This run uses the ASAP7 PDK with modified .lib files. The gates' delay, capacitance and power values were changed, so the results differ from those of the original ASAP7. The other PDK files (.lef, .gds, wire RC) are unchanged.

--- src/rtl/shift_packer_pkg.sv ---
// Shared helpers for the beat packer: lane bit offsets
// and fill counter width.
package shift_packer_pkg;

  function automatic int fill_w(input int lanes);
    return $clog2(lanes + 1);
  endfunction

  function automatic int lane_off(
    input int lane,
    input int dw,
    input int lanes,
    input bit msb_first
  );
    return msb_first ? (lanes - lane - 1) * dw
                     : lane * dw;
  endfunction

endpackage

--- src/rtl/shift_packer_if.sv ---
// Beat-in / word-out handshake bundle of shift_packer.
// slave: packer side; master: producer/consumer side.
interface shift_packer_if #(
  parameter int DATA_W = 8,
  parameter int LANES  = 4
);
  import shift_packer_pkg::*;

  localparam int FW = fill_w(LANES);

  logic [DATA_W-1:0]       data_in;
  logic                    valid_in;
  logic                    ready_in;
  logic                    flush_in;
  logic [DATA_W*LANES-1:0] data_out;
  logic [LANES-1:0]        keep_out;
  logic                    valid_out;
  logic                    ready_out;
  logic [FW-1:0]           fill_level;

  modport slave (
    input  data_in, valid_in, flush_in, ready_out,
    output ready_in, data_out, keep_out, valid_out,
    output fill_level
  );

  modport master (
    output data_in, valid_in, flush_in, ready_out,
    input  ready_in, data_out, keep_out, valid_out,
    input  fill_level
  );

endinterface

--- src/rtl/shift_packer_slot.sv ---
// Output word register: load/hold/drain of data, keep, valid.
// Ports: load+word in, ready_out in, registered word out, slot_free.
module shift_packer_slot #(
  parameter int W     = 32,
  parameter int LANES = 4
) (
  input  logic             clk,
  input  logic             rst_n,
  input  logic             load,
  input  logic [W-1:0]     load_data,
  input  logic [LANES-1:0] load_keep,
  input  logic             ready_out,
  output logic [W-1:0]     data_out,
  output logic [LANES-1:0] keep_out,
  output logic             valid_out,
  output logic             slot_free
);

  assign slot_free = !valid_out || ready_out;

  always_ff @(posedge clk or negedge rst_n) begin
    if (!rst_n) begin
      data_out  <= '0;
      keep_out  <= '0;
      valid_out <= 1'b0;
    end else if (load) begin
      data_out  <= load_data;
      keep_out  <= load_keep;
      valid_out <= 1'b1;
    end else if (ready_out) begin
      valid_out <= 1'b0;
    end
  end

endmodule

--- src/rtl/shift_packer.sv ---
// Packs LANES beats of DATA_W bits into one word, with flush.
// Ports: clk, rst_n, bus (shift_packer_if.slave).
module shift_packer
  import shift_packer_pkg::*;
#(
  parameter int DATA_W    = 8,
  parameter int LANES     = 4,
  parameter bit MSB_FIRST = 1'b1
) (
  input logic           clk,
  input logic           rst_n,
  shift_packer_if.slave bus
);

  localparam int W  = DATA_W * LANES;
  localparam int FW = fill_w(LANES);

  logic [W-1:0]     asm_q;
  logic [W-1:0]     asm_w;
  logic [LANES-1:0] keep_w;
  logic [FW-1:0]    fill;
  logic             slot_free;
  logic             accept;
  logic             full;
  logic             do_flush;
  logic             load;

  assign bus.ready_in = slot_free ||
    (int'(fill) < LANES - 1 && !bus.flush_in);
  assign accept   = bus.valid_in && bus.ready_in;
  assign full     = accept && int'(fill) == LANES - 1;
  assign do_flush = bus.flush_in && slot_free &&
    (fill != '0 || accept);
  assign load     = full || do_flush;
  assign bus.fill_level = fill;

  // Word as it stands including this cycle's beat.
  always_comb begin
    asm_w  = asm_q;
    keep_w = '0;
    for (int i = 0; i < LANES; i++) begin
      if (accept && int'(fill) == i)
        asm_w[lane_off(i, DATA_W, LANES, MSB_FIRST) +: DATA_W]
          = bus.data_in;
      keep_w[i] = (i < int'(fill)) ||
        (accept && int'(fill) == i);
    end
  end

  always_ff @(posedge clk or negedge rst_n) begin
    if (!rst_n) begin
      asm_q <= '0;
      fill  <= '0;
    end else if (load) begin
      asm_q <= '0;
      fill  <= '0;
    end else if (accept) begin
      asm_q <= asm_w;
      fill  <= fill + FW'(1);
    end
  end

  shift_packer_slot #(
    .W     (W),
    .LANES (LANES)
  ) u_slot (
    .clk       (clk),
    .rst_n     (rst_n),
    .load      (load),
    .load_data (asm_w),
    .load_keep (keep_w),
    .ready_out (bus.ready_out),
    .data_out  (bus.data_out),
    .keep_out  (bus.keep_out),
    .valid_out (bus.valid_out),
    .slot_free (slot_free)
  );

endmodule
--- src/flat_wrapper.sv ---
// flat-port wrapper written by rule: the top's interface ports become plain ports
module shift_packer_flat import shift_packer_pkg::*;
#(
  parameter int DATA_W    = 8,
  parameter int LANES     = 4,
  parameter bit MSB_FIRST = 1'b1
)
  (clk, rst_n, bus_data_in, bus_valid_in, bus_flush_in, bus_ready_out, bus_ready_in, bus_data_out, bus_keep_out, bus_valid_out, bus_fill_level);
  shift_packer_if #(.DATA_W(DATA_W), .LANES(LANES)) bus_i ();
  input logic clk;
  input logic rst_n;
  input wire logic [$bits(bus_i.data_in)-1:0] bus_data_in;
  input wire logic [$bits(bus_i.valid_in)-1:0] bus_valid_in;
  input wire logic [$bits(bus_i.flush_in)-1:0] bus_flush_in;
  input wire logic [$bits(bus_i.ready_out)-1:0] bus_ready_out;
  output wire logic [$bits(bus_i.ready_in)-1:0] bus_ready_in;
  output wire logic [$bits(bus_i.data_out)-1:0] bus_data_out;
  output wire logic [$bits(bus_i.keep_out)-1:0] bus_keep_out;
  output wire logic [$bits(bus_i.valid_out)-1:0] bus_valid_out;
  output wire logic [$bits(bus_i.fill_level)-1:0] bus_fill_level;
  assign bus_i.data_in = bus_data_in;
  assign bus_i.valid_in = bus_valid_in;
  assign bus_i.flush_in = bus_flush_in;
  assign bus_i.ready_out = bus_ready_out;
  assign bus_ready_in = bus_i.ready_in;
  assign bus_data_out = bus_i.data_out;
  assign bus_keep_out = bus_i.keep_out;
  assign bus_valid_out = bus_i.valid_out;
  assign bus_fill_level = bus_i.fill_level;
  shift_packer #(.DATA_W(DATA_W), .LANES(LANES), .MSB_FIRST(MSB_FIRST)) u_core (.clk(clk), .rst_n(rst_n), .bus(bus_i));
endmodule
--- config.mk ---
export PLATFORM = asap7
export DESIGN_NAME = shift_packer_flat
export DESIGN_NICKNAME = d
export VERILOG_FILES = /design/src/rtl/shift_packer_pkg.sv /design/src/rtl/shift_packer_if.sv /design/src/rtl/shift_packer_slot.sv /design/src/rtl/shift_packer.sv /design/src/flat_wrapper.sv
export SDC_FILE = /design/constraint.sdc
export NUM_CORES = 1
export LEC_CHECK = 0
export ABC_AREA = 1
export BUFFER_PORTS_ARGS = -buffer_cell BUFx4_ASAP7_75t_R
export CAP_MARGIN = 20
export CORE_MARGIN = 1
export CORE_UTILIZATION = 35
export CORNER = WC
export CTS_CLUSTER_DIAMETER = 25
export DETAILED_ROUTE_END_ITERATION = 12
export PLACE_DENSITY = 0.63
export RECOVER_POWER = 50
export SYNTH_ARGS = -nofsm -noshare
export SYNTH_HDL_FRONTEND = slang
export SYNTH_SLANG_ARGS = --single-unit
export TNS_END_PERCENT = 1
export WC_NLDM_LIB_FILES = /design/modified/asap7sc7p5t_AO_RVT_SS_nldm_211120.lib /design/modified/asap7sc7p5t_INVBUF_RVT_SS_nldm_220122.lib /design/modified/asap7sc7p5t_OA_RVT_SS_nldm_211120.lib /design/modified/asap7sc7p5t_SIMPLE_RVT_SS_nldm_211120.lib /design/modified/asap7sc7p5t_SEQ_RVT_SS_nldm_220123.lib
--- constraint.sdc ---
# times in ps, capacitances in fF
create_clock -name clk -period 470 [get_ports clk]
set_clock_uncertainty 20 [all_clocks]
set_input_delay 70.5 -clock clk [delete_from_list [all_inputs] [get_ports clk]]
set_output_delay 70.5 -clock clk [all_outputs]
set_load 10 [all_outputs]
--- asap7_excerpts/config.mk ---
# Some lines of asap7/config.mk
# The design's config.mk overrides what is set with ?=.
export DONT_USE_CELLS          = *x1p*_ASAP7* *xp*_ASAP7*
export DONT_USE_CELLS          += SDF* ICG*
export PLACE_DENSITY ?= 0.60
export MIN_ROUTING_LAYER       ?= M2
export MIN_CLK_ROUTING_LAYER   ?= M4
export MAX_ROUTING_LAYER       ?= M7
--- asap7_excerpts/tech.lef ---
# Some lines of asap7/lef/asap7_tech_1x_201209.lef
LAYER M2
  TYPE ROUTING ;
  DIRECTION HORIZONTAL ;
  WIDTH 0.018 ;
  PITCH 0.045 0.036 ;
END M2
LAYER M3
  TYPE ROUTING ;
  DIRECTION VERTICAL ;
  PITCH 0.036 ;
  WIDTH 0.018 ;
END M3
LAYER M4
  TYPE ROUTING ;
  DIRECTION HORIZONTAL ;
  PITCH 0.048 ;
  WIDTH 0.024 ;
END M4
LAYER M5
  TYPE ROUTING ;
  DIRECTION VERTICAL ;
  PITCH 0.048 ;
  WIDTH 0.024 ;
END M5
LAYER M6
  TYPE ROUTING ;
  DIRECTION HORIZONTAL ;
  PITCH 0.064 ;
  WIDTH 0.032 ;
END M6
LAYER M7
  TYPE ROUTING ;
  DIRECTION VERTICAL ;
  PITCH 0.064 ;
  WIDTH 0.032 ;
  TYPE ROUTING ;
  DIRECTION VERTICAL ;
END M7
# Some lines of asap7/lef/asap7sc7p5t_28_R_1x_220121a.lef
SITE asap7sc7p5t
  CLASS CORE ;
  SIZE 0.054 BY 0.270 ;
END asap7sc7p5t
--- asap7_excerpts/setRC.tcl ---
# Some lines of asap7/setRC.tcl
# kohm/um and fF/um, for estimates until the routed wires are extracted.
set_layer_rc -layer M2 -resistance 4.62311E-02 -capacitance 1.84542E-01
set_layer_rc -layer M3 -resistance 3.63251E-02 -capacitance 1.53955E-01
set_layer_rc -layer M4 -resistance 2.03083E-02 -capacitance 1.89434E-01
set_layer_rc -layer M5 -resistance 1.93005E-02 -capacitance 1.71593E-01
set_layer_rc -layer M6 -resistance 1.18619E-02 -capacitance 1.76146E-01
set_layer_rc -layer M7 -resistance 1.25311E-02 -capacitance 1.47030E-01
set_wire_rc -signal -resistance 3.23151E-02 -capacitance 1.73323E-01
set_wire_rc -clock -resistance 5.13971E-02 -capacitance 1.44549E-01
--- asap7_excerpts/modified/cells.lib ---
/* modified .lib (not the original values) */
/* Excerpt of the modified library that the flow read. Cells: for some kinds of gate, the type with
   the most instances after synthesis of run 1. It also covers part of the worst setup path after
   layout of run 1. Delay tables are given for some arcs of that path, cut to the rows and columns
   near its slews and loads. Of an arc's conditions, only those that set its delay on the path are
   kept. Further tables are examples, with their first few index points only. Units and nominal
   conditions, the same in each file, are given once. Other cells, attributes and tables are
   omitted. */
/* /design/modified/asap7sc7p5t_INVBUF_RVT_SS_nldm_220122.lib (modified) */
library (asap7sc7p5t_INVBUF_RVT_SS_nldm_211120) {
  delay_model : table_lookup;
  capacitive_load_unit (1,ff);
  leakage_power_unit : "1pW";
  time_unit : "1ps";
  voltage_unit : "1V";
  input_threshold_pct_fall : 50;
  input_threshold_pct_rise : 50;
  nom_voltage : 0.63;
  output_threshold_pct_fall : 50;
  output_threshold_pct_rise : 50;
  slew_lower_threshold_pct_fall : 10;
  slew_lower_threshold_pct_rise : 10;
  slew_upper_threshold_pct_fall : 90;
  slew_upper_threshold_pct_rise : 90;
  lu_table_template (delay_template_7x7_x1) {
    variable_1 : input_net_transition;
    variable_2 : total_output_net_capacitance;
  }
  cell (BUFx10_ASAP7_75t_R) {
    area : 0.20412;
    pin (Y) {
      direction : output;
      function : "A";
      timing () {
        related_pin : "A";
        timing_sense : positive_unate;
        timing_type : combinational;
        cell_fall (delay_template_7x7_x1) {
          index_1 ("10, 20, 40");
          index_2 ("23.04, 46.08");
          values ( \
            "48.1556, 61.3559", \
            "51.8659, 65.0763", \
            "59.8628, 72.972" \
          );
        }
      }
    }
    pin (A) {
      direction : input;
      capacitance : 1.05615;
    }
  }
  cell (BUFx2_ASAP7_75t_R) {
    area : 0.0729;
    leakage_power () {
      value : 1621.87;
    }
    pin (Y) {
      direction : output;
      function : "A";
    }
    pin (A) {
      direction : input;
      capacitance : 0.47611;
    }
  }
  cell (INVx1_ASAP7_75t_R) {
    area : 0.04374;
    leakage_power () {
      value : 615.227;
    }
    pin (Y) {
      direction : output;
      function : "!A";
    }
    pin (A) {
      direction : input;
      capacitance : 0.61928;
    }
  }
  cell (INVx5_ASAP7_75t_R) {
    area : 0.10206;
    pin (Y) {
      direction : output;
      function : "!A";
      timing () {
        related_pin : "A";
        timing_sense : negative_unate;
        timing_type : combinational;
        cell_fall (delay_template_7x7_x1) {
          index_1 ("40, 80");
          index_2 ("2.88, 5.76");
          values ( \
            "22.6314, 29.9129", \
            "30.3683, 40.3541" \
          );
        }
      }
    }
    pin (A) {
      direction : input;
      capacitance : 2.88664;
    }
  }
}
/* /design/modified/asap7sc7p5t_OA_RVT_SS_nldm_211120.lib (modified) */
library (asap7sc7p5t_OA_RVT_SS_nldm_211120) {
  lu_table_template (delay_template_7x7_x1) {
    variable_1 : input_net_transition;
    variable_2 : total_output_net_capacitance;
  }
  power_lut_template (power_template_7x7_x1) {
    variable_1 : input_transition_time;
    variable_2 : total_output_net_capacitance;
  }
  cell (OAI21x1_ASAP7_75t_R) {
    area : 0.11664;
    leakage_power () {
      value : 1279.17;
    }
    pin (Y) {
      direction : output;
      function : "(!A1 * !A2) + (!B)";
      timing () {
        related_pin : "B";
        timing_sense : negative_unate;
        timing_type : combinational;
        when : "(!A1 * A2)";
        cell_fall (delay_template_7x7_x1) {
          index_1 ("40, 80");
          index_2 ("1.44, 2.88, 5.76");
          values ( \
            "29.4363, 37.8557, 52.5303", \
            "39.0365, 50.2693, 68.2109" \
          );
        }
      }
      internal_power () {
        related_pin : "B";
        when : "(!A1 * A2)";
        rise_power (power_template_7x7_x1) {
          index_1 ("5, 10");
          index_2 ("0.72, 1.44");
          values ( \
            "0.314979, 0.31892", \
            "0.30938, 0.313313" \
          );
        }
      }
    }
    pin (A1) {
      direction : input;
      capacitance : 0.894569;
    }
    pin (A2) {
      direction : input;
      capacitance : 0.760699;
    }
    pin (B) {
      direction : input;
      capacitance : 1.01578;
    }
  }
}
/* /design/modified/asap7sc7p5t_SIMPLE_RVT_SS_nldm_211120.lib (modified) */
library (asap7sc7p5t_SIMPLE_RVT_SS_nldm_211120) {
  lu_table_template (delay_template_7x7_x1) {
    variable_1 : input_net_transition;
    variable_2 : total_output_net_capacitance;
  }
  power_lut_template (power_template_7x7_x1) {
    variable_1 : input_transition_time;
    variable_2 : total_output_net_capacitance;
  }
  cell (NAND2x1_ASAP7_75t_R) {
    area : 0.08748;
    leakage_power () {
      value : 744.527;
    }
    pin (Y) {
      direction : output;
      function : "(!A) + (!B)";
      internal_power () {
        related_pin : "B";
        rise_power (power_template_7x7_x1) {
          index_1 ("5, 10, 20");
          index_2 ("0.72, 1.44, 2.88");
          values ( \
            "0.125416, 0.129338, 0.132192", \
            "0.120265, 0.125177, 0.128579", \
            "0.116265, 0.118914, 0.123874" \
          );
        }
      }
    }
    pin (A) {
      direction : input;
      capacitance : 0.841658;
    }
    pin (B) {
      direction : input;
      capacitance : 0.841244;
    }
  }
  cell (NAND2x2_ASAP7_75t_R) {
    area : 0.1458;
    pin (Y) {
      direction : output;
      function : "(!A) + (!B)";
      timing () {
        related_pin : "B";
        timing_sense : negative_unate;
        timing_type : combinational;
        cell_rise (delay_template_7x7_x1) {
          index_1 ("20, 40");
          index_2 ("2.88, 5.76, 11.52");
          values ( \
            "22.496, 32.0957, 50.7864", \
            "29.5775, 39.4848, 58.0699" \
          );
        }
      }
    }
    pin (A) {
      direction : input;
      capacitance : 1.63001;
    }
    pin (B) {
      direction : input;
      capacitance : 1.73896;
    }
  }
  cell (NOR2x1_ASAP7_75t_R) {
    area : 0.08748;
    leakage_power () {
      value : 1054.97;
    }
    pin (Y) {
      direction : output;
      function : "(!A * !B)";
      timing () {
        related_pin : "A";
        timing_sense : negative_unate;
        timing_type : combinational;
        cell_rise (delay_template_7x7_x1) {
          index_1 ("20, 40, 80");
          index_2 ("0.72, 1.44, 2.88");
          values ( \
            "20.4264, 25.6652, 35.9801", \
            "24.7482, 30.9784, 41.8156", \
            "29.8104, 37.7159, 50.6827" \
          );
        }
      }
    }
    pin (A) {
      direction : input;
      capacitance : 1.10004;
    }
    pin (B) {
      direction : input;
      capacitance : 1.11812;
    }
  }
  cell (OR2x2_ASAP7_75t_R) {
    area : 0.08748;
    leakage_power () {
      value : 1199.91;
    }
    pin (Y) {
      direction : output;
      function : "(A) + (B)";
      timing () {
        related_pin : "A";
        timing_sense : positive_unate;
        timing_type : combinational;
        cell_rise (delay_template_7x7_x1) {
          index_1 ("5, 10");
          index_2 ("1.44, 2.88, 5.76");
          values ( \
            "27.8299, 33.4908, 43.7365", \
            "29.8389, 35.4944, 45.7723" \
          );
        }
      }
    }
    pin (A) {
      direction : input;
      capacitance : 0.387888;
    }
    pin (B) {
      direction : input;
      capacitance : 0.399193;
    }
  }
  cell (TIEHIx1_ASAP7_75t_R) {
    area : 0.04374;
    leakage_power () {
      value : 0.462693;
    }
    pin (H) {
      direction : output;
      function : "1";
    }
  }
  cell (XOR2x2_ASAP7_75t_R) {
    area : 0.16038;
    leakage_power () {
      value : 1547.02;
    }
    pin (Y) {
      direction : output;
      function : "(A * !B) + (!A * B)";
      timing () {
        related_pin : "A";
        timing_sense : positive_unate;
        timing_type : combinational;
        when : "!B";
        cell_rise (delay_template_7x7_x1) {
          index_1 ("5, 10");
          index_2 ("1.44, 2.88");
          values ( \
            "33.3685, 39.5361", \
            "34.8399, 40.9943" \
          );
        }
      }
    }
    pin (A) {
      direction : input;
      capacitance : 0.652386;
    }
    pin (B) {
      direction : input;
      capacitance : 0.69389;
    }
  }
}
/* /design/modified/asap7sc7p5t_SEQ_RVT_SS_nldm_220123.lib (modified) */
library (asap7sc7p5t_SEQ_RVT_SS_nldm_220123) {
  lu_table_template (delay_template_7x7) {
    variable_1 : input_net_transition;
    variable_2 : total_output_net_capacitance;
  }
  power_lut_template (passive_power_template_7x1) {
    variable_1 : input_transition_time;
  }
  cell (DFFASRHQNx1_ASAP7_75t_R) {
    area : 0.37908;
    leakage_power () {
      value : 2122.33;
    }
    pin (QN) {
      direction : output;
      function : "IQN";
      timing () {
        related_pin : "CLK";
        timing_sense : non_unate;
        timing_type : rising_edge;
        cell_fall (delay_template_7x7) {
          index_1 ("20, 40");
          index_2 ("1.44, 2.88, 5.76");
          values ( \
            "97.1343, 111.622, 132.578", \
            "104.177, 118.674, 139.616" \
          );
        }
      }
    }
    pin (CLK) {
      direction : input;
      capacitance : 0.390584;
      internal_power () {
        when : "(!D * !RESETN * !SETN * !QN)";
        rise_power (passive_power_template_7x1) {
          index_1 ("5, 10");
          values ( \
            "0.18255, 0.181199" \
          );
        }
      }
    }
    pin (D) {
      direction : input;
      capacitance : 0.47503;
    }
    pin (RESETN) {
      direction : input;
      capacitance : 0.633622;
    }
    pin (SETN) {
      direction : input;
      capacitance : 0.923769;
    }
    ff (IQN,IQNN) {
      clear : "!SETN";
      clocked_on : "CLK";
      next_state : "!D";
      preset : "!RESETN";
    }
  }
}
Results with the modified .lib:
# The excerpt's cells in the synthesized netlist of run 1
# synth_cell_usage
cell,count,area_um2
OAI21x1,102,11.897
DFFASRHQNx1,72,27.294
NAND2x1,47,4.112
INVx1,46,2.012
NOR2x1,30,2.624
BUFx2,16,1.166
OR2x2,4,0.350
XOR2x2,2,0.321
NAND2x2,2,0.292
TIEHIx1,1,0.044
types not in the excerpt (7),19,2.435
total,341,52.546

# Cell delays on the worst setup path of the routed design of run 1
# Extracted parasitics: loads include the wires, and delays are computed at the effective capacitance, not at the whole load.
# layout_launch
path_kind,reg2reg
launch_clock_arrival_ps,94.9
# layout_path_arcs
cell,pins,edge_in_out,input_wire_delay_ps,in_slew_ps,fanout,output_load_fF,arc_delay_ps
DFFASRHQNx1,CLK->QN,rise->fall,0.0,32.3,2,1.82,105.2
NOR2x1,A->Y,fall->rise,0.1,50.3,2,1.75,35.2
OAI21x1,B->Y,rise->fall,0.1,41.0,2,2.17,33.9
NAND2x2,A->Y,fall->rise,0.1,38.3,4,3.54,33.9
OAI21x1,A2->Y,rise->fall,0.3,39.6,2,2.47,31.8
NAND2x2,B->Y,fall->rise,0.2,39.2,6,8.16,46.4
INVx5,A->Y,rise->fall,1.2,71.8,2,2.22,26.6
BUFx10,A->Y,fall->fall,0.1,28.0,16,27.54,55.0
NOR2x1,A->Y,fall->rise,7.2,50.1,1,0.59,24.8
# layout_capture
arrival_time_ps,497.2
required_ps,514.9
path_slack_ps,17.8

Results with the modified .lib:
==> reports/metrics.cfg, run 1 <==
[status]
status = finished, final reports clean

[setup_path]
path_class = flop to flop
required_ps = 515
critical_path.cell_chain = NOR2x1 > OAI21x1 > NAND2x2 > OAI21x1 > NAND2x2 > INVx5 > BUFx10 > NOR2x1
max_stage_delay_ps = 105
r2r-start = u_core.u_slot.valid_out$_DFFE_PN0P_
arrival_ps = 497
crit_slowest_cell = DFFASRHQNx1
rr_worst_depth = 8
path_max_fanout = 16
cp-end-kind = flop
r2r-end = u_core.asm_q[10]$_DFFE_PN0P_
startpoint_type = flop
r2r_slack_ps = 18

[timing]
finalMaxSlewViolations = 0
rsz0062_at_grt = no
setup_viol = 0
hold_violations = 0
slew_headroom_pct = 23.5
post-route-period-util_pct = 96.2
whs_ps = 18.0
clock.fmax_mhz = 2210
worst_pin_slew_ps = 245
tns_ps = 0
min_period_ps = 452

[grt]
gr-usage-m3_pct = 12.0
use_m4_pct = 2.16
grt_pass1_wl_um = 1600
grt_pass1_vias = 3209
grtUsageTotal_pct = 6.25
top_usage_layer = M2
grtUsagem2_pct = 14.0
grt_max_degree = 36
gr-total-overflow = 0

[final_layout]
layout.cells.non_filler = 576
fillers = 745
drive_gt1_share_pct = 23.7
utilization_pct = 44.8
area_delta_synth_final_pct = 26.5
finalNetCount = 494
multi_input_area_um2 = 21.4
seqCellArea_um2 = 27.3
diodes = 0

[clock_network]
cts_root_buffer = BUFx4
postCtsSetupRepairBufs = 0
clock_sinks = 72
ctsHtreeMaxLevel = 3
numCtsBuffers = 9
cts_buffer_depth = 2
clkTransAtPathRegs_ps = 33
cts_tree = done
clk_latency_ps = 96

[floorplan]
die_y_um = 14.3
start_util_pct = 35.4
die_x_um = 14.3
floorplan.die_area_um2 = 203
rows = 45
core_um2 = 148
ioPinCount = 54

[route]
drc = 0
vias_per_cell = 5.85
drtAntennaViolNets = 0
first_iter_violations = 128
wl_per_cell_um = 1.69
detail_route.first_pass.iterations = 3
wirelength_um = 975
vias = 3371

[hold_path]
min_path_cells = 3
worstHoldStart = bus_data_in[5]
min_to = u_core.u_slot.data_out[13]$_DFFE_PN0P_
worstHoldPathType = primary input to flop

[pwr]
pwr-share-clk_pct = 12.1
powerDensity_nw_per_um2 = 11700
combPwrFrac_pct = 62.8
power.leakage_nw = 489
internal-power_mw = 0.391
swShare_pct = 49.5
power_mw = 0.775
power.switching_mw = 0.384
power_frac_seq_pct = 25.1
vdd_drop_max_v = 0.00220

[logic_synthesis]
netlist_instances = 341
synth_area_per_cell_um2 = 0.154
syn_area_um2 = 52.5
ys_types = 17
yosysWarnings = 1
synth-seq-cells = 72
seq_area_frac_synth_pct = 51.9

[placement]
dp_hpwl_um = 729
gp_congestion = 0.543
io_buffers = 53
place_inst = 557

[run]
drv_cap = 0

==> cell type report <==
class	count	area share, %
timing repair buffer	78	12.3
clock inverter	3	0.285
tap	90	3.95
inverter	49	3.36
clock buffer	13	2.13
multi-input combinational	199	32.2
tie	72	4.74
sequential	72	41.1
==> state kept, by name (all words and copies together) (netlist names) <==
name                     cells
u_core.u_slot.data_out      32
u_core.u_slot.valid_out      1
u_core.u_slot.keep_out       4
u_core.bus.fill_level        3
u_core.asm_q                32
==> per-stage QoR <==
stage	cell area [um2]	setup slack, ps
after global routing	66.5	0.788
after detailed placement	64.5	10.9
after CTS	66.3	10.7
after floorplan	55.9	-96.7
final	66.5	17.8
after global placement	64.5	11.1
==> synth_stat cells, drive strengths merged <==
cell	number	share of area, %
DFFASRHQN	72	52
INV	49	4.2
OR2	4	0.67
OAI21	102	23
XOR2	2	0.61
NAND3	1	0.31
NOR2	40	7.8
BUF	20	3.2
NAND2	49	8.4
TIEHI	1	0.083
OR3	1	0.17
==> critical path: cells and delay by family, from the launching register on <==
family,cells,cell delay [ps]
AO/OA/AOI/OAI,2,66
buffers and inverters,2,82
flip-flops,1,105
AND/OR/NAND/NOR,4,140
==> layer usage <==
| layer | vias to the layer above | wire length, um | share of wire [%] |
|---|---|---|---|
| M3 | 150 | 494 | 51 |
| M5 | 0 | 36 | 3.7 |
| M1 | 1268 | - | - |
| M6 | 0 | 0 | 0 |
| M2 | 1910 | 371 | 38 |
| M7 | - | 0 | 0 |
| M4 | 43 | 73 | 7.5 |
==> power by group through the flow <==
stage	logic, mW	registers, mW	clock network (mW)
final	0.486	0.195	0.0937
after global placement	0.484	0.198	0
after CTS	0.489	0.195	0.0953
after detailed placement	0.487	0.198	0
after global routing	0.510	0.197	0.100
after floorplan	0.384	0.197	0
==> cells by family after synthesis <==
family,Yosys count,share of synthesized area (%)
xor+xnor,2,0.610
buf+inv,69,7.44
flops,72,51.9
compound gates,102,22.6
other cells,1,0.0832
simple gates,95,17.3
==> repair_timing <==
action / CTS / global route
endpoints found under the hold margin: 37 / 0
setup endpoints to repair: 0 / 19
hold buffers: 3 / 0
gates resized for setup: 0 / 4
==> cell usage in the layout, fill, tap and decap left out <==
cell type	n
BUFx4f	1
INVx3	1
NAND2x2	2
BUFx2	7
NOR2x1	30
TIEHIx1	72
BUFx10	2
OAI21x1	102
INVx2	4
NAND2x1	47
OR2x6	1
BUFx4	61
XOR2x2	2
OR3x1	1
OR2x2	3
INVx5	1
BUFx8	2
BUFx3	11
INVx1	46
NOR2x2	10
NAND3x1	1
DFFASRHQNx1	72
BUFx6f	7
==> how the worst max path moves through the flow <==
stage,start,end,slack (ps),cells past startpoint
after floorplan,u_core.bus.fill_level[1]$_DFFE_PN0P_,u_core.asm_q[4]$_DFFE_PN0P_,-97,8
after global placement,bus_flush_in,u_core.u_slot.data_out[26]$_DFFE_PN0P_,11,10
after detailed placement,bus_flush_in,u_core.u_slot.data_out[9]$_DFFE_PN0P_,11,10
after CTS,u_core.bus.fill_level[0]$_DFFE_PN0P_,u_core.asm_q[13]$_DFFE_PN0P_,11,8
after global routing,u_core.u_slot.valid_out$_DFFE_PN0P_,u_core.asm_q[13]$_DFFE_PN0P_,0.8,8
final,u_core.u_slot.valid_out$_DFFE_PN0P_,u_core.asm_q[10]$_DFFE_PN0P_,18,8
No activity file was read; power rests on OpenSTA's default activity.
==> inputs of run 2 (changes only) <==
Settings changed: HOLD_SLACK_MARGIN set to 5.0, PLACE_DENSITY 0.63 to 0.61.
Clock period 470 ps to 540 ps, I/O delays scaled along.
Results with the modified .lib:
==> run 2 against run 1 <==
The flow now finishes with violations (slew limit). Worst hold slack gained 9.5 ps. Count of clock-buffer cells in the layout grew 1. First-iteration DRC count shrank 62%. Sequential share of layout area grew 0.98 points. Combinational power shrank 17%. Critical endpoint is now u_core.u_slot.data_out[3]$_DFFE_PN0P_. Highest routed layer unchanged.
==> reports/metrics.cfg, run 2 (same netlist as run 1, synthesis figures left out) <==
[status]
status = finished with violations
violations = slew limit

[final_layout]
fillers = 738  ; -0.94%
multi_input_area_um2 = 21.3  ; -0.41%
diodes = 0  ; unchanged
seqCellArea_um2 = 27.3  ; unchanged
drive_gt1_share_pct = 22.2  ; -1.4 points
layout_commonest_cell = OAI21x1
layout_common_cells = OAI21x1, DFFASRHQNx1, TIEHIx1
area_delta_synth_final_pct = 23.6
finalNetCount = 485  ; -1.8%
utilization_pct = 43.8  ; -1.0 points
reg_top3 = u_core.asm_q x32, u_core.u_slot.data_out x32, u_core.u_slot.keep_out x4

[grt]
gr-total-overflow = 0  ; unchanged
top_usage_layer = M2
grtUsagem2_pct = 14.2  ; +0.20 points
use_m4_pct = 2.12  ; -0.038 points
gr-usage-m3_pct = 11.3  ; -0.66 points
grt_max_degree = 63  ; +75%
grt_pass1_vias = 3179  ; -0.93%
grt_pass1_wl_um = 1590  ; -0.75%
grtUsageTotal_pct = 6.11  ; -0.15 points

[clock_network]
numCtsBuffers = 9  ; unchanged
clock_sinks = 72  ; unchanged
postCtsSetupRepairBufs = 0  ; unchanged
clkTransAtPathRegs_ps = 33  ; about the same
clk_latency_ps = 95  ; about the same
cts_root_buffer = BUFx4
cts_buffer_depth = 2  ; unchanged
cts_tree = done
ctsHtreeMaxLevel = 3  ; unchanged

[floorplan]
rows = 45  ; unchanged
core_um2 = 148  ; unchanged
start_util_pct = 35.4  ; unchanged
floorplan.die_area_um2 = 203  ; unchanged
die_x_um = 14.3  ; unchanged
ioPinCount = 54  ; unchanged
die_y_um = 14.3  ; unchanged

[timing]
tns_ps = 0  ; unchanged
setup_ws_ps = 32.0  ; +14.3 ps
hold_violations = 0  ; unchanged
slew_headroom_pct = -27.2  ; -51 points
setup_viol = 0  ; unchanged
post-route-period-util_pct = 94.1  ; -2.2 points
min_period_ps = 508  ; +55.7 ps
rsz0062_at_grt = no
finalMaxSlewViolations = 63  ; +63
worst_pin_slew_ps = 407  ; +162 ps
clock.fmax_mhz = 1970  ; -11%

[placement]
dp_hpwl_um = 702  ; -3.7%
gp_congestion = 0.537  ; -1.0%
io_buffers = 53  ; unchanged
post-place-ws_ps = 25.7  ; +14.8 ps

[pwr]
power_mw = 0.664  ; -14%
power.leakage_nw = 449  ; -8.1%
powerDensity_nw_per_um2 = 10200  ; -12%
vdd_drop_max_v = 0.00216  ; -2.1%

[route]
first_iter_violations = 49  ; -62%
wirelength_um = 946  ; -3.0%
detail_route.first_pass.iterations = 3  ; unchanged
drc = 0  ; unchanged
wl_per_cell_um = 1.67  ; -1.4%
drtAntennaViolNets = 0  ; unchanged
vias_per_cell = 5.71  ; -2.5%
vias = 3236  ; -4.0%

[hold_path]
worstHoldPathType = primary input to flop

[setup_path]
cp-end-kind = flop
arrival_ps = 548  ; +51 ps
path_class = flop to flop
path_max_fanout = 23  ; +7
required_ps = 580  ; +65 ps
startpoint_type = flop

[run]
drv_cap = 0  ; unchanged

## run 2: changes by cell type in the layout (fill, tap and decap cells not counted), sizes merged
cell  delta
INV      -1
BUF      -8
## run 2: final cells by class
class | count | area share (%)
Sequential cell | 72 | 42.0
Multi-Input combinational cell | 199 | 32.8
Timing Repair Buffer | 69 | 10.0
Tie cell | 72 | 4.85
Tap cell | 90 | 4.04
Inverter | 49 | 3.44
Clock buffer | 14 | 2.60
Clock inverter | 2 | 0.202
## run 2: timing repair
action	4_1_cts	5_1_grt
hold endpoints to repair	0	1
endpoints found under the setup margin	0	1
hold buffers	0	1
gates resized for setup	0	1
## run 2: worst paths after layout
| check | cells after the start | to | slack (ps) | startpoint |
|---|---|---|---|---|
| worst max-delay path | 8 | u_core.u_slot.data_out[3]$_DFFE_PN0P_ | 32 | u_core.bus.fill_level[1]$_DFFE_PN0P_ |
| worst min-delay path | 4 | u_core.bus.fill_level[0]$_DFFE_PN0P_ | 27 | bus_flush_in |
| worst max register to register | 8 | u_core.u_slot.data_out[3]$_DFFE_PN0P_ | 32 | u_core.bus.fill_level[1]$_DFFE_PN0P_ |
| worst min register to register | 1 | u_core.u_slot.keep_out[0]$_DFFE_PN0P_ | 63 | u_core.u_slot.keep_out[0]$_DFFE_PN0P_ |
| max in group asynchronous | 3 | u_core.u_slot.data_out[17]$_DFFE_PN0P_ | 221 | rst_n |
| min in group asynchronous | 2 | u_core.u_slot.keep_out[0]$_DFFE_PN0P_ | 77 | rst_n |
## run 2: power by group
group | switching [mW] | internal, mW | total, mW
Sequential | 0.0183 | 0.151 | 0.169
Clock | 0.0385 | 0.0517 | 0.0903
Combinational | 0.274 | 0.130 | 0.404
Total | 0.331 | 0.333 | 0.664
## run 2: through the flow
step	hold WS, ps	cells	area (um2)
finish	27.5	567	64.9
global route	23.0	567	64.9
CTS	8.04	566	65.3
detailed placement	63.8	550	63.4
global placement	61.8	550	63.4
floorplan	32.2	412	55.9
## run 2: metal layers
metal	vias to the layer above	wire length, um
M5	0	36
M7	-	0
M2	1817	390
M6	0	0
M3	129	445
M1	1250	-
M4	40	74
## run 2: critical path, stage by stage, from the launching register on
cell and delay, ps:
DFFASRHQNx1 106, NOR2x1 41, OAI21x1 34, NAND2x2 42, OAI21x1 43, NAND2x2 46, BUFx4 87, NAND2x1 30
OAI21x1 18
==> inputs of run 3 (changes only) <==
Settings changed: CORE_MARGIN 1 to not set.
Clock period 540 ps to 537 ps, I/O delays scaled along.
Results with the modified .lib:
==> run 3 against run 2 <==
The flow still finishes with violations (slew limit). Power is 1.2% lower. Combinational power barely moved. Via count increased by 0.19%. Largest cell class unchanged. Largest power group unchanged.
==> reports/metrics.cfg, run 3 (same netlist as run 1, synthesis figures left out) <==
[setup_path]
max_stage_delay_ps = 110  ; +4 ps
critical_path.cell_chain = NOR2x1 > OAI21x1 > NAND2x2 > OAI21x1 > NAND2x2 > BUFx3 > NAND2x1 > OAI21x1
arrival_ps = 542  ; -6 ps
required_ps = 575  ; -5 ps
rr_worst_depth = 8  ; unchanged
r2r-start = u_core.bus.fill_level[1]$_DFFE_PN0P_
crit_slowest_cell = DFFASRHQNx1
crit_buf_inv = 1  ; unchanged
path_class = flop to flop
startpoint_type = flop
path_max_fanout = 19  ; -17%
crit_family = simple AND/OR/NAND/NOR gates
cp-end-kind = flop
r2r-end = u_core.u_slot.data_out[12]$_DFFE_PN0P_
critPathMostFrequentCell = OAI21x1
r2r_slack_ps = 33  ; about the same

[clock_network]
clkTransAtPathRegs_ps = 31  ; -2 ps
cts_resized = 0  ; unchanged
clk_latency_ps = 94  ; about the same
ctsHtreeMaxLevel = 3  ; unchanged
clock_sinks = 72  ; unchanged
cts_buffer_depth = 2  ; unchanged
cts_tree = done
cts_root_buffer = BUFx4
numCtsBuffers = 9  ; unchanged

[placement]
place_inst = 551  ; +0.18%
dp_hpwl_um = 701  ; -0.16%
placed_cell_area_um2 = 63.6  ; +0.32%
io_buffers = 53  ; unchanged
gp_congestion = 0.552  ; +2.8%

[pwr]
power.leakage_nw = 444  ; -1.0%
combPwrFrac_pct = 61.9  ; +1.0 points
swShare_pct = 50.5  ; +0.67 points
pwr-share-clk_pct = 12.0  ; -1.6 points
power_mw = 0.656  ; -1.2%
vdd_drop_max_v = 0.00217  ; +0.64%
powerDensity_nw_per_um2 = 10100  ; -0.89%
internal-power_mw = 0.324  ; -2.5%
power.switching_mw = 0.331  ; about the same
power_frac_seq_pct = 26.0  ; +0.5 points

[route]
detail_route.first_pass.iterations = 4  ; +1
drc = 0  ; unchanged
wirelength_um = 949  ; +0.32%
drtAntennaViolNets = 0  ; unchanged
vias_per_cell = 5.71  ; about the same
vias = 3242  ; +0.19%
wl_per_cell_um = 1.67  ; +0.14%
first_iter_violations = 91  ; +86%

[final_layout]
finalNetCount = 486  ; +0.21%
diodes = 0  ; unchanged
fin_area_um2 = 64.7  ; -0.34%
area_delta_synth_final_pct = 23.1
drive_gt1_share_pct = 22.4  ; +0.16 points
reg_top3 = u_core.asm_q x32, u_core.u_slot.data_out x32, u_core.u_slot.keep_out x4
layout_commonest_cell = OAI21x1
layout_common_cells = OAI21x1, DFFASRHQNx1, TIEHIx1
layout.cells.non_filler = 568  ; +0.18%

[hold_path]
min_path_cells = 4  ; unchanged
worstHoldStart = bus_ready_out
worstHoldPathType = primary input to flop
min_to = u_core.u_slot.valid_out$_DFFE_PN0P_

[timing]
clock.fmax_mhz = 1980  ; +0.69%
hold_violations = 0  ; unchanged
min_period_ps = 504  ; -3.49 ps
worst_pin_slew_ps = 449  ; +42.1 ps
finalMaxSlewViolations = 67  ; +6.3%
tns_ps = 0  ; unchanged
rsz0062_at_grt = no
setup_viol = 0  ; unchanged
post-route-period-util_pct = 93.9  ; -0.13 points
slew_headroom_pct = -40.3  ; -13 points

[grt]
grt_pass1_wl_um = 1590  ; -0.25%
grtUsageTotal_pct = 6.17  ; +0.057 points
grt_max_degree = 67  ; +6.3%
gr-total-overflow = 0  ; unchanged
grt_pass1_vias = 3156  ; -0.72%

[floorplan]
rows = 45  ; unchanged
start_util_pct = 35.4  ; unchanged
core_um2 = 148  ; unchanged
die_y_um = 14.3  ; unchanged
ioPinCount = 54  ; unchanged
die_x_um = 14.3  ; unchanged
floorplan.die_area_um2 = 203  ; unchanged

[run]
drv_cap = 0  ; unchanged

[status]
violations = slew limit
status = finished with violations

[run 3: changes by cell type in the layout (fill, tap and decap cells not counted), sizes merged]
cell and delta:
BUF +3, INV -2
[run 3: worst register-to-register path, stage by stage, from the launching register on]
cell and delay [ps]:
DFFASRHQNx1 110, NOR2x1 44, OAI21x1 35, NAND2x2 39
OAI21x1 42, NAND2x2 47, BUFx3 79, NAND2x1 36
OAI21x1 18
[run 3: stage by stage]
stage               setup WS (ps)  hold slack (ps)  util [%]
floorplan                   -29.7             31.7         -
global placement             36.5             61.7      42.9
detailed placement           34.0             62.3      42.9
CTS                          29.1             12.8      44.0
global route                 6.17             20.7      43.6
finish                       32.5             27.9      43.6
[run 3: per-layer routing]
layer  vias to the layer above  GRT usage (%)  wire (um)
M7                           -              0          0
M2                        1831           14.2        402
M1                        1252              -          -
M5                           0           2.73         37
M4                          41           1.84         59
M6                           0              0          0
M3                         118           11.6        450
[run 3: worst max path at each step]
stage                     cells past startpoint                                 start                                endpoint
after floorplan                               8  u_core.bus.fill_level[1]$_DFFE_PN0P_             u_core.asm_q[4]$_DFFE_PN0P_
after global placement                       10                          bus_flush_in   u_core.u_slot.keep_out[2]$_DFFE_PN0P_
after detailed placement                     10                          bus_flush_in  u_core.u_slot.data_out[12]$_DFFE_PN0P_
after CTS                                     8  u_core.bus.fill_level[1]$_DFFE_PN0P_   u_core.u_slot.data_out[8]$_DFFE_PN0P_
after global routing                          8  u_core.bus.fill_level[1]$_DFFE_PN0P_   u_core.u_slot.data_out[4]$_DFFE_PN0P_
final                                         8  u_core.bus.fill_level[1]$_DFFE_PN0P_  u_core.u_slot.data_out[12]$_DFFE_PN0P_
[run 3: cell type report]
cell class,instances,area (um2)
clock buffers,16,1.53
fillers,775,83.6
inverters,49,2.23
multi-input cells,199,21.3
flip-flops and latches,72,27.3
well taps,90,2.62
tie cells,72,3.15
repair buffers,70,6.58
[run 3: repair_timing]
item,in CTS,in global routing
setup buffers,0,0
hold buffers,0,1
hold endpoints to repair,0,1
[run 3: power groups by stage]
stage	logic (mW)	clock network (mW)	registers, mW
global route	0.427	0.0847	0.173
CTS	0.419	0.0808	0.171
finish	0.406	0.0788	0.171
global placement	0.416	0	0.173
detailed placement	0.418	0	0.174
floorplan	0.336	0	0.172
